[config.mk]
export PLATFORM = asap7
export DESIGN_NAME = prt_scaler_krnl_tap
export DESIGN_NICKNAME = d
export VERILOG_FILES = /design/src/rtl/prt_scaler_krnl_tap.sv
export SDC_FILE = /design/constraint.sdc
export NUM_CORES = 1
export LEC_CHECK = 0
export BUFFER_PORTS_ARGS = -buffer_cell BUFx2_ASAP7_75t_R
export CAP_MARGIN = 15
export CORE_UTILIZATION = 25
export CORNER = WC
export DETAILED_ROUTE_END_ITERATION = 16
export PLACE_DENSITY = 0.48
export SETUP_SLACK_MARGIN = 5.0
export SYNTH_ARGS = -nofsm -noshare
export SYNTH_HDL_FRONTEND = slang
export SYNTH_SLANG_ARGS = --single-unit
[constraint.sdc]
# times in ps, capacitances in fF
create_clock -name CLK_IN -period 1090 [get_ports CLK_IN]
set_clock_uncertainty 10 [all_clocks]
set_input_delay 54.5 -clock CLK_IN [delete_from_list [all_inputs] [get_ports CLK_IN]]
set_output_delay 54.5 -clock CLK_IN [all_outputs]
set_load 1 [all_outputs]
[src/rtl/prt_scaler_krnl_tap.sv]
// Kernel tap generator: builds a 2-line x 5-pixel sliding window from a stream of
// pixel pairs, replicating the first pixel on load and the last pixel during the flush.
module prt_scaler_krnl_tap #(
    parameter int P_BPC = 8
) (
    input  logic             CLK_IN,
    input  logic             RST_IN,
    input  logic             DAT_VLD_IN,
    output logic             DAT_RDY_OUT,
    input  logic             DAT_SOL_IN,
    input  logic             DAT_EOL_IN,
    input  logic [P_BPC-1:0] DAT0_IN,
    input  logic [P_BPC-1:0] DAT1_IN,
    output logic [P_BPC-1:0] A_DAT_OUT,
    output logic [P_BPC-1:0] B_DAT_OUT,
    output logic [P_BPC-1:0] C_DAT_OUT,
    output logic [P_BPC-1:0] D_DAT_OUT,
    output logic [P_BPC-1:0] E_DAT_OUT,
    output logic [P_BPC-1:0] F_DAT_OUT,
    output logic [P_BPC-1:0] G_DAT_OUT,
    output logic [P_BPC-1:0] H_DAT_OUT,
    output logic [P_BPC-1:0] I_DAT_OUT,
    output logic [P_BPC-1:0] J_DAT_OUT,
    output logic             TAP_VLD_OUT,
    output logic             TAP_SOL_OUT,
    output logic             TAP_EOL_OUT,
    output logic [1:0]       DBG_STATE_OUT
);

    typedef enum logic [1:0] {
        IDLE   = 2'd0,
        RUN    = 2'd1,
        FLUSH1 = 2'd2,
        FLUSH2 = 2'd3
    } state_t;

    // Handshake: a pixel pair transfers on a rising edge where DAT_VLD_IN and
    // DAT_RDY_OUT are both high; DAT_RDY_OUT never depends on DAT_VLD_IN.
    state_t state, state_nxt;
    logic                  rdy_q;
    logic                  xfer;
    logic                  do_load;
    logic                  do_shift;
    logic [P_BPC-1:0]      shift_in0;
    logic [P_BPC-1:0]      shift_in1;
    logic [1:0]            cnt_q;
    // Index 0 is the oldest pixel (A/F), index 4 the newest (E/J).
    logic [4:0][P_BPC-1:0] line0_q;
    logic [4:0][P_BPC-1:0] line1_q;
    logic                  vld_q;
    logic                  sol_q;
    logic                  eol_q;

    assign xfer = DAT_VLD_IN & rdy_q;

    always_comb begin
        state_nxt = state;
        do_load   = 1'b0;
        do_shift  = 1'b0;
        shift_in0 = DAT0_IN;
        shift_in1 = DAT1_IN;
        case (state)
            IDLE: begin
                if (xfer && DAT_SOL_IN) begin
                    do_load   = 1'b1;
                    state_nxt = DAT_EOL_IN ? FLUSH1 : RUN;
                end
            end
            RUN: begin
                // SOL without a preceding EOL aborts the current line with no flush.
                if (xfer) begin
                    do_load   = DAT_SOL_IN;
                    do_shift  = ~DAT_SOL_IN;
                    state_nxt = DAT_EOL_IN ? FLUSH1 : RUN;
                end
            end
            FLUSH1: begin
                do_shift  = 1'b1;
                shift_in0 = line0_q[4];
                shift_in1 = line1_q[4];
                state_nxt = FLUSH2;
            end
            FLUSH2: begin
                do_shift  = 1'b1;
                shift_in0 = line0_q[4];
                shift_in1 = line1_q[4];
                state_nxt = IDLE;
            end
            default: state_nxt = IDLE;
        endcase
    end

    always_ff @(posedge CLK_IN or negedge RST_IN) begin
        if (!RST_IN) begin
            state   <= IDLE;
            rdy_q   <= 1'b1;
            cnt_q   <= 2'd0;
            line0_q <= '0;
            line1_q <= '0;
            vld_q   <= 1'b0;
            sol_q   <= 1'b0;
            eol_q   <= 1'b0;
        end else begin
            state <= state_nxt;
            rdy_q <= (state_nxt == IDLE) || (state_nxt == RUN);
            vld_q <= do_shift && (cnt_q != 2'd0);
            sol_q <= do_shift && (cnt_q == 2'd1);
            eol_q <= do_shift && (cnt_q != 2'd0) && (state == FLUSH2);
            if (do_load) begin
                line0_q <= {5{DAT0_IN}};
                line1_q <= {5{DAT1_IN}};
                cnt_q   <= 2'd0;
            end else if (do_shift) begin
                line0_q <= {shift_in0, line0_q[4:1]};
                line1_q <= {shift_in1, line1_q[4:1]};
                cnt_q   <= (cnt_q == 2'd2) ? 2'd2 : cnt_q + 2'd1;
            end
        end
    end

    assign DAT_RDY_OUT   = rdy_q;
    assign A_DAT_OUT     = line0_q[0];
    assign B_DAT_OUT     = line0_q[1];
    assign C_DAT_OUT     = line0_q[2];
    assign D_DAT_OUT     = line0_q[3];
    assign E_DAT_OUT     = line0_q[4];
    assign F_DAT_OUT     = line1_q[0];
    assign G_DAT_OUT     = line1_q[1];
    assign H_DAT_OUT     = line1_q[2];
    assign I_DAT_OUT     = line1_q[3];
    assign J_DAT_OUT     = line1_q[4];
    assign TAP_VLD_OUT   = vld_q;
    assign TAP_SOL_OUT   = sol_q;
    assign TAP_EOL_OUT   = eol_q;
    assign DBG_STATE_OUT = state;

endmodule

==> metrics, run 1 <==
status=finished, final reports clean; RSZ-0062 raised after global routing=no; Non-Filler Instances=803; syn avg cell area=0.144 µm²; CP Class=reg -> out; Yosys reg bits=88; htree depth=3; Tot Pwr=0.000445 W; CTS sink cnt=a little under 90; yosys warns=1; Core Area=284 µm²; post-synthesis cell area=72.1 µm²; sum of negative setup slack=0 ps; number of global-route vias before repair=around 4600; sum of routed wire segments on M2=around 740 µm; CTS tree=built; crit path max fanout=67; Rel. slew slack=13.2%; Die Area=about 360 µm²; Max-Cap Viols=0; total routed wirelength=between 1500 and 2000 µm; dominant synthesized flop cell=DFFASRHQNx1; nature of the critical path startpoint=flop; origin of the worst setup path=DBG_STATE_OUT[1]; Remaining DRCs=0; worst r2r src=DBG_STATE_OUT[1]; maximum vdd drop=0.00101 V; dpl ws=slightly above 500 ps; Avg WL per Cell=between 2 and 2.5 µm; CP arrival=between 500 and 600 ps; post-synthesis sequential area ratio=46.3%; first-pass GRT wire length=between 2000 and 3000 µm; post-route ant nets=0; DP HPWL=1200 µm; LEAKAGE=713 nW; synthesized instance count=502; grt ovf=0; ys async rst share=100%; final setup margin=~490 ps; Peak Freq=1680 MHz; layout cell share with drive strength beyond 1=35.1%; largest net degree at the start of global routing=82; CTS Root Buffer Type=BUFx4; hold crit path type=in -> async; via-per-instance ratio=about 6.4; Ports=107; Fill cells=about 1400; RD Place Congestion=about 0.52; Period Utilization, post-route=54.6%; CTS Buf Count=9; Crit path required time=1026 ps; total placed cells including tap cells=784; First-pass DRT Iterations=4; Iter 0 DRT Violations=just over 60; Netlist cell types=33; Die Span Y=19.0 µm; DR WL M3=823 µm; PortBufs=106; worst skew pair latency=96 ps; Setup-failing EPs final=0; # diodes=0; initial core utilization=25.4%; PwrDens=5320 nW/µm²; reg-to-reg setup timing slack=between 500 and 600 ps; min cycle time layout=595 ps; Max Slew Vio Count=0; M4 routed WL=142 µm; Setup crit end kind=primary output; Chip Width=19.0 µm; Fin. Hold Viols=0; Layout Nets=695; vias=5152; Area Overhead vs Synth=15.8%; GRT Total Usage=5.90%; clock buffer depth=2; Slew @ Worst Pin=between 200 and 300 ps; Core Rows=between 60 and 70; CTS clock-pin slew for the worst setup and hold paths=41 ps
==> registers in the layout (all words and copies together), names as in the netlist <==
register	count
B_DAT_OUT	8
I_DAT_OUT	8
J_DAT_OUT	8
H_DAT_OUT	8
TAP_VLD_OUT	1
E_DAT_OUT	8
DBG_STATE_OUT	2
G_DAT_OUT	8
D_DAT_OUT	8
TAP_SOL_OUT	1
A_DAT_OUT	8
C_DAT_OUT	8
cnt_q	2
F_DAT_OUT	8
DAT_RDY_OUT	1
TAP_EOL_OUT	1
==> synth_stat cells, types with 2 or more instances <==
master / count / area (µm²)
INVx1: 102 / 4.46
DFFASRHQNx1: 88 / 33.4
OA21x2: 83 / 8.47
AND3x1: 66 / 5.77
AOI21x1: 65 / 7.58
OR3x1: 17 / 1.49
BUFx12f: 14 / 3.67
BUFx2: 14 / 1.02
OR5x1: 8 / 0.933
OR5x2: 8 / 1.05
BUFx3: 6 / 0.525
BUFx4f: 3 / 0.350
BUFx6f: 3 / 0.437
AND4x2: 2 / 0.233
AO21x1: 2 / 0.175
INVx2: 2 / 0.117
INVx3: 2 / 0.146
NOR2x1: 2 / 0.175
==> cell type report <==
class	instances	area [µm²]	area share, %
inverter	106	4.72	5.66
timing repair buffer	115	8.53	10.2
clock inverter	2	0.160	0.192
tap	124	3.62	4.33
multi-input combinational	266	27.8	33.3
sequential	88	33.4	39.9
tie	88	3.85	4.61
clock buffer	14	1.49	1.78
==> path summary, 6_finish.rpt <==
path	endpoint	cells after the start
worst max-delay path	DBG_STATE_OUT[1]	3
worst min-delay path	F_DAT_OUT[0]	2
worst max register to register	B_DAT_OUT[0]	5
worst min register to register	DBG_STATE_OUT[0]	1
max in group asynchronous	DAT_RDY_OUT	3
min in group CLK_IN	DBG_STATE_OUT[1]	3
==> kinds of logic (layout without fill, tap and decap cells) <==
family | Yosys count | in the layout | share of synthesized area [%]
buf+inv | 147 | 237 | 15.2
flops | 88 | 88 | 46.3
compound gates | 156 | 156 | 24.0
other cells | 1 | 88 | 0.0606
simple gates | 110 | 110 | 14.5
==> power by group <==
group / total [W] / switching (W) / internal (W) / leakage, nW
Sequential: 0.000163 / 0.0000297 / 0.000133 / 234
Combinational: 0.000238 / 0.000120 / 0.000117 / 453
Clock: 0.0000444 / 0.0000252 / 0.0000192 / 26.8
==> routing by layer <==
metal  share of wire [%]  track usage (%)
M4                   8.0             2.23
M5                   3.7             1.92
M2                    42             13.7
M3                    46             11.2
M7                     0                0
M6                     0                0
==> placed cells by master (no fill, tap or decap), types with 2 or more instances in the layout <==
master,count
OR5x2,8
AOI21x1,65
TIEHIx1,88
INVx2,2
OR5x1,8
DFFASRHQNx1,88
AND4x2,2
NOR2x1,2
BUFx8,2
INVx1,102
AND3x1,66
INVx3,3
BUFx2,113
OR3x1,17
BUFx5,2
AO21x1,2
OA21x2,83
BUFx3,2
BUFx4,10
==> critical path, stage by stage, from the launching register on <==
cell	delay (ps)
DFFASRHQNx1	121
BUFx5	98
INVx2	137
BUFx2	68
==> what timing repair did <==
action                                 4_1_cts  5_1_grt
gates resized for setup                      0        0
setup buffers                                0        0
hold buffers                                 3        0
endpoints found under the hold margin       16        0
==> metrics by stage <==
| step | instance area [µm²] | util (%) | hold slack (ps) |
|---|---|---|---|
| 2_1_floorplan | 75.9 | - | 1.66 |
| 4_1_cts | 83.5 | 29.4 | 3.19 |
| 3_3_place_gp | 81.6 | 28.8 | 69.1 |
| 5_1_grt | 83.5 | 29.4 | 0.865 |
| 6_report | 83.5 | 29.4 | 3.03 |
| 3_5_place_dp | 81.6 | 28.8 | 70.4 |
Power figures use the tool's default switching activity.
==> run 2: changes to the inputs <==
Settings changed: ABC_AREA from default to 1.
Clock period 1090 ps to 600 ps, I/O delays scaled along.
==> metrics, run 2 <==
layout cell share with drive strength beyond 1=24.6% (was 35.1%); M4 routed WL=139 µm (was 142 µm); CTS Buf Count=9 (unchanged); syn avg cell area=0.149 µm² (was 0.144 µm²); maximum vdd drop=0.00306 V (was 0.00101 V); Netlist cell types=24 (was 33); Rel. slew slack=29.3% (was 13.2%); CTS Root Buffer Type=BUFx4 (unchanged); Slew @ Worst Pin=226 ps (was 278 ps); sum of negative setup slack=0 ps (unchanged); post-synthesis sequential area ratio=40.3% (was 46.3%); yosys warns=1 (unchanged); Avg WL per Cell=2.28 µm (was 2.21 µm); # diodes=0 (unchanged); CP arrival=532 ps (was 531 ps); Non-Filler Instances=890 (was 803); worst skew pair latency=97 ps (was 96 ps); nature of the critical path startpoint=flop (unchanged); GRT Total Usage=6.19% (was 5.90%); CTS sink cnt=88 (unchanged); RSZ-0062 raised after global routing=no (unchanged); Remaining DRCs=0 (unchanged); critical-path cell list=AND2x4 > NAND2x2 > BUFx3 > OR3x1 > BUFx2 > NAND2x1 (was BUFx5 > INVx2 > BUFx2); Chip Width=20.2 µm (was 19.0 µm); Reg2Reg Depth=6 (was 5); register area=33.4 µm² (unchanged); status=finished, final reports clean (unchanged); CTS clock-pin slew for the worst setup and hold paths=41 ps (about the same); commonest cells after routing, fill and taps aside=146 x BUFx2, 131 x AOI21x1, 89 x INVx1 (was 113 x BUFx2, 102 x INVx1, 88 x DFFASRHQNx1, 88 x TIEHIx1, 83 x OA21x2); Setup crit end kind=flop (was primary output); htree depth=3 (unchanged); Layout Nets=772 (was 695); hold-critical path depth=6; final instance area=97.9 µm² (was 83.5 µm²); PwrDens=8420 nW/µm² (was 5320 nW/µm²); crit-path max cell delay=116 ps (was 137 ps); dominant synthesized flop cell=DFFASRHQNx1 (unchanged); initial core utilization=25.2% (was 25.4%); CP Class=reg -> reg (was reg -> out); Max Slew Vio Count=0 (unchanged); Max-Cap Viols=0 (unchanged); ys async rst share=100% (unchanged); dpl ws=141 ps (was 504 ps); Ports=107 (unchanged); RD Place Congestion=0.532 (was 0.517); post-route ant nets=0 (unchanged); Yosys reg bits=88 (unchanged); Iter 0 DRT Violations=66 (was 61); Area Overhead vs Synth=18.2% (was 15.8%); highest-delay cell along the critical path=DFFASRHQNx1 (was INVx2); post-synth top area share=40.3% (was 46.3%); DP HPWL=1390 µm (was 1200 µm); DR WL M3=977 µm (was 823 µm); via-per-instance ratio=6.37 (was 6.42); PostCTS Resize Cnt=0 (unchanged); number of global-route vias before repair=5420 (was 4614); top-count cell post-synth=AOI21x1 (was INVx1); commonest non-fill, non-tap cell in the layout=BUFx2 (unchanged); largest area contributor in the netlist=DFFASRHQNx1 (unchanged); Die Span Y=20.2 µm (was 19.0 µm); LEAKAGE=839 nW (was 713 nW); grt ovf=0 (unchanged); total routed wirelength=2030 µm (was 1770 µm); Compound-Gate Fraction of Synth Area=30.3% (was 24.0%); hold crit path type=in -> reg (was in -> async); Period Utilization, post-route=roughly four fifths; clock buffer depth=2 (unchanged); xor/xnor cell area share of the yosys netlist=0.194% (was 0%); Synth top cells by count=131 x AOI21x1, 89 x INVx1, 88 x DFFASRHQNx1, 82 x OAI21x1, 65 x NAND3x1 (was 102 x INVx1, 88 x DFFASRHQNx1, 83 x OA21x2, 66 x AND3x1, 65 x AOI21x1); min cycle time layout=470 ps; Core Rows=67 (was 62); total placed cells including tap cells=836 (was 784); Placed Area=93.4 µm² (was 81.6 µm²); Peak Freq=~2100 MHz; simple-gate share of the synthesized area=16.1% (was 14.5%); Fin. Hold Viols=0 (unchanged); largest cells by area after synthesis=DFFASRHQNx1 40%, AOI21x1 18%, NAND3x1 13% (was DFFASRHQNx1 46%, OA21x2 12%, AOI21x1 11%); largest family of logic cells by synthesized area=compound AO/OA/AOI/OAI gates (unchanged); area of the multi-input gates=38.7 µm² (was 27.8 µm²); Crit path required time=663 ps (was 1026 ps); post-synthesis cell area=82.9 µm² (was 72.1 µm²); First-pass DRT Iterations=6 (was 4); sum of routed wire segments on M2=852 µm (was 741 µm); final setup margin=130 ps (was 495 ps); largest net degree at the start of global routing=62 (was 82); first-pass GRT wire length=3160 µm (was 2630 µm); PortBufs=106 (unchanged); synthesized instance count=557 (was 502); crit path max fanout=29 (was 67); Setup-failing EPs final=0 (unchanged); vias=5669 (was 5152); Fill cells=1614 (was 1443); CTS tree=built (unchanged); Die Area=408 µm² (was 360 µm²); area share of fa/ha/maj cells after synthesis=0% (unchanged); Core Area=328 µm² (was 284 µm²)
-- run 2: routing by layer --
layer	up-vias	global-route usage, %	share of wire (%)
M7	-	0	0
M6	0	0	0
M3	240	12.3	48
M1	2101	-	-
M4	60	1.86	6.8
M2	3268	14.5	42
M5	0	1.47	3.0
-- run 2: final cells by class --
class / count / share of cell area (%)
multi-input cells: 312 / 39.5
flip-flops and latches: 88 / 34.1
repair buffers: 160 / 12.5
inverters: 92 / 4.20
well taps: 134 / 3.99
tie cells: 88 / 3.93
clock buffers: 11 / 1.33
clock inverters: 5 / 0.476
-- run 2: worst paths after layout --
path,slack (ps),start,to
hold reg to reg,80,E_DAT_OUT[4],E_DAT_OUT[4]
setup / recovery,130,DBG_STATE_OUT[1],DBG_STATE_OUT[0]
setup reg to reg,130,DBG_STATE_OUT[1],DBG_STATE_OUT[0]
min in group asynchronous,16,RST_IN,A_DAT_OUT[2]
max in group asynchronous,439,RST_IN,DAT_RDY_OUT
hold / removal,14,DAT_EOL_IN,DAT_RDY_OUT
-- run 2: power breakdown --
part	internal, W	switching, W	total, W
registers	0.000214	0.0000470	0.000261
clock network	0.0000349	0.0000512	0.0000861
logic	0.000177	0.000300	0.000477
-- run 2: worst max-delay path, delay by kind of cell, from the launching register on --
family                 cells  cell delay, ps
buffers and inverters      2             124
flip-flops                 1             116
AND/OR/NAND/NOR            4             186
-- run 2: stage by stage --
step                hold slack [ps]  utilization (%)  power, W
finish                         14.0             29.8  0.000824
CTS                            10.5             29.8  0.000838
floorplan                     -22.8                -  0.000667
global route                   11.5             29.8  0.000870
detailed placement             54.0             28.5  0.000748
global placement               56.0             28.5  0.000749
-- run 2: cell families after synthesis --
group | Yosys count
AO/OA/AOI/OAI | 216
XOR/XNOR | 1
buffers and inverters | 156
flip-flops | 88
other | 1
AND/OR/NAND/NOR | 95
-- run 2: what timing repair did --
item | CTS | global route
hold buffers | 38 | 0
hold endpoints to repair | 110 | 0
setup buffers | 0 | 0
==> run 3: changes to the inputs <==
Clock period 600 ps to 455 ps, I/O delays scaled along.
==> metrics, run 3 (same netlist as run 2, synthesis figures left out) <==
M3 Use GR=12.4% (was 12.3%); Crit path required time=534 ps (was 663 ps); total routed wirelength=2080 µm (was 2030 µm); critical-path cell list=AND2x4 > BUFx3 > AOI21x1 > AOI21x1 > OAI21x1 (was AND2x4 > NAND2x2 > BUFx3 > OR3x1 > BUFx2 > NAND2x1); GRT Total Usage=6.34% (was 6.19%); Peak Freq=2380 MHz (was 2130 MHz); GR peak layer=M2 (unchanged); sum of negative setup slack=0 ps (unchanged); Core Rows=67 (unchanged); grt ovf=0 (unchanged); vias=5877 (was 5669); # Post-CTS Setup Buffers=0 (unchanged); min cycle time layout=420 ps (was 470 ps); status=finished, final reports clean (unchanged); Hold Path Origin=DAT_EOL_IN (unchanged); number of cells on the critical path=5 (was 6); PwrDens=11200 nW/µm² (was 8420 nW/µm²); post-route ant nets=0 (unchanged); highest-delay cell along the critical path=DFFASRHQNx1 (unchanged); worst r2r src=DBG_STATE_OUT[1] (unchanged); Period Utilization, post-route=92.4% (was 78.3%); RSZ-0062 raised after global routing=no (unchanged); CTS Buf Count=9 (unchanged); GRT M2 Usage=15.1% (was 14.5%); origin of the worst setup path=DBG_STATE_OUT[1] (unchanged); most frequent CP cell=AOI21x1; crit path max fanout=37 (was 29); final instance area=99.1 µm² (was 97.9 µm²); hold-critical path depth=6 (unchanged); GR Util M4=2.01% (was 1.86%); critical path's top delay family=flip-flops (was simple AND/OR/NAND/NOR gates); Layout Nets=781 (was 772); Ports=107 (unchanged); Area Overhead vs Synth=19.6% (was 18.2%); nature of the critical path startpoint=flop (unchanged); via-per-instance ratio=6.54 (was 6.37); initial core utilization=25.2% (unchanged); worst skew pair latency=97 ps (about the same); LEAKAGE=867 nW (was 839 nW); register area=33.4 µm² (unchanged); total placed cells including tap cells=843 (was 836); Die Area=408 µm² (unchanged); Max-Cap Viols=0 (unchanged); commonest cells after routing, fill and taps aside=148 x BUFx2, 131 x AOI21x1, 89 x INVx1 (was 146 x BUFx2, 131 x AOI21x1, 89 x INVx1); clock buffer depth=2 (unchanged); Max Slew Vio Count=0 (unchanged); hold crit path type=in -> reg (unchanged); Avg WL per Cell=2.31 µm (was 2.28 µm); number of global-route vias before repair=5504 (was 5420); area of the multi-input gates=38.7 µm² (unchanged); Chip Width=20.2 µm (unchanged); Fill cells=1598 (was 1614); Reg2Reg Depth=5 (was 6); commonest non-fill, non-tap cell in the layout=BUFx2 (unchanged); layout cell share with drive strength beyond 1=25.4% (was 24.6%); RD Place Congestion=0.539 (was 0.532); Fin. Hold Viols=0 (unchanged); DP HPWL=1400 µm (was 1390 µm); reg-to-reg setup timing slack=35 ps (was 130 ps); CTS clock-pin slew for the worst setup and hold paths=39 ps (was 41 ps); Iter 0 DRT Violations=84 (was 66); Remaining DRCs=0 (unchanged); CP arrival=499 ps (was 532 ps); CTS tree=built (unchanged); PortBufs=106 (unchanged); CTS sink cnt=88 (unchanged); First-pass DRT Iterations=4 (was 6); maximum vdd drop=0.00246 V (was 0.00306 V); Die Span Y=20.2 µm (unchanged); Worst Path Buf+Inv=1 (was 2); CTS Root Buffer Type=BUFx4 (unchanged); Slew @ Worst Pin=270 ps (was 226 ps); first-pass GRT wire length=3210 µm (was 3160 µm); crit-path max cell delay=116 ps (about the same); hold-fix buffers at CTS=40 (was 38); CP Class=reg -> reg (unchanged); Core Area=328 µm² (unchanged); Rel. slew slack=15.6% (was 29.3%); htree depth=3 (unchanged); Setup crit end kind=flop (unchanged); largest net degree at the start of global routing=44 (was 62); Setup-failing EPs final=0 (unchanged); Placed Area=94.3 µm² (was 93.4 µm²); Non-Filler Instances=898 (was 890); # diodes=0 (unchanged)
[run 3: final timing paths]
kind	to
max in group asynchronous	E_DAT_OUT[7]
max reg2reg	A_DAT_OUT[2]
max	A_DAT_OUT[2]
min reg2reg	E_DAT_OUT[2]
min in group asynchronous	DAT_RDY_OUT
min	DAT_RDY_OUT
[run 3: layout make-up]
cell class                 instances  area share (%)
inverter                          92            4.15
clock buffer                      14            1.79
tie                               88            3.88
timing repair buffer             169            13.5
clock inverter                     1          0.0735
tap                              134            3.94
sequential                        88            33.7
multi-input combinational        312            39.0
[run 3: metal layers]
metal  part of all wire, %  up-vias  wire length (µm)
M7                       0        -                 0
M6                       0        0                 0
M5                     2.6        0                53
M4                     6.8       66               141
M3                      48      275               990
M2                      43     3418               892
M1                       -     2118                 -
[run 3: where the power goes]
part / total, W / leakage [nW] / switching, W / internal (W)
clock network: 0.000119 / 32.9 / 0.0000615 / 0.0000576
logic: 0.000643 / 639 / 0.000400 / 0.000242
registers: 0.000345 / 195 / 0.0000626 / 0.000282
[run 3: per-stage QoR]
stage / hold WS [ps] / worst slack, ps / power [W] / utilization [%]
floorplan: -30.1 / 88.2 / 0.000879 / -
global placement: 55.7 / 45.6 / 0.000997 / 28.7
detailed placement: 56.6 / 41.2 / 0.000998 / 28.7
CTS: 2.54 / 40.4 / 0.00112 / 30.2
global route: 3.11 / 18.5 / 0.00117 / 30.2
finish: 7.07 / 34.6 / 0.00111 / 30.2
[run 3: worst min-delay path, stage by stage]
cell and delay [ps]:
BUFx2 19, BUFx2 23, BUFx2 26, NAND2x1 18, OAI21x1 22, INVx1 10
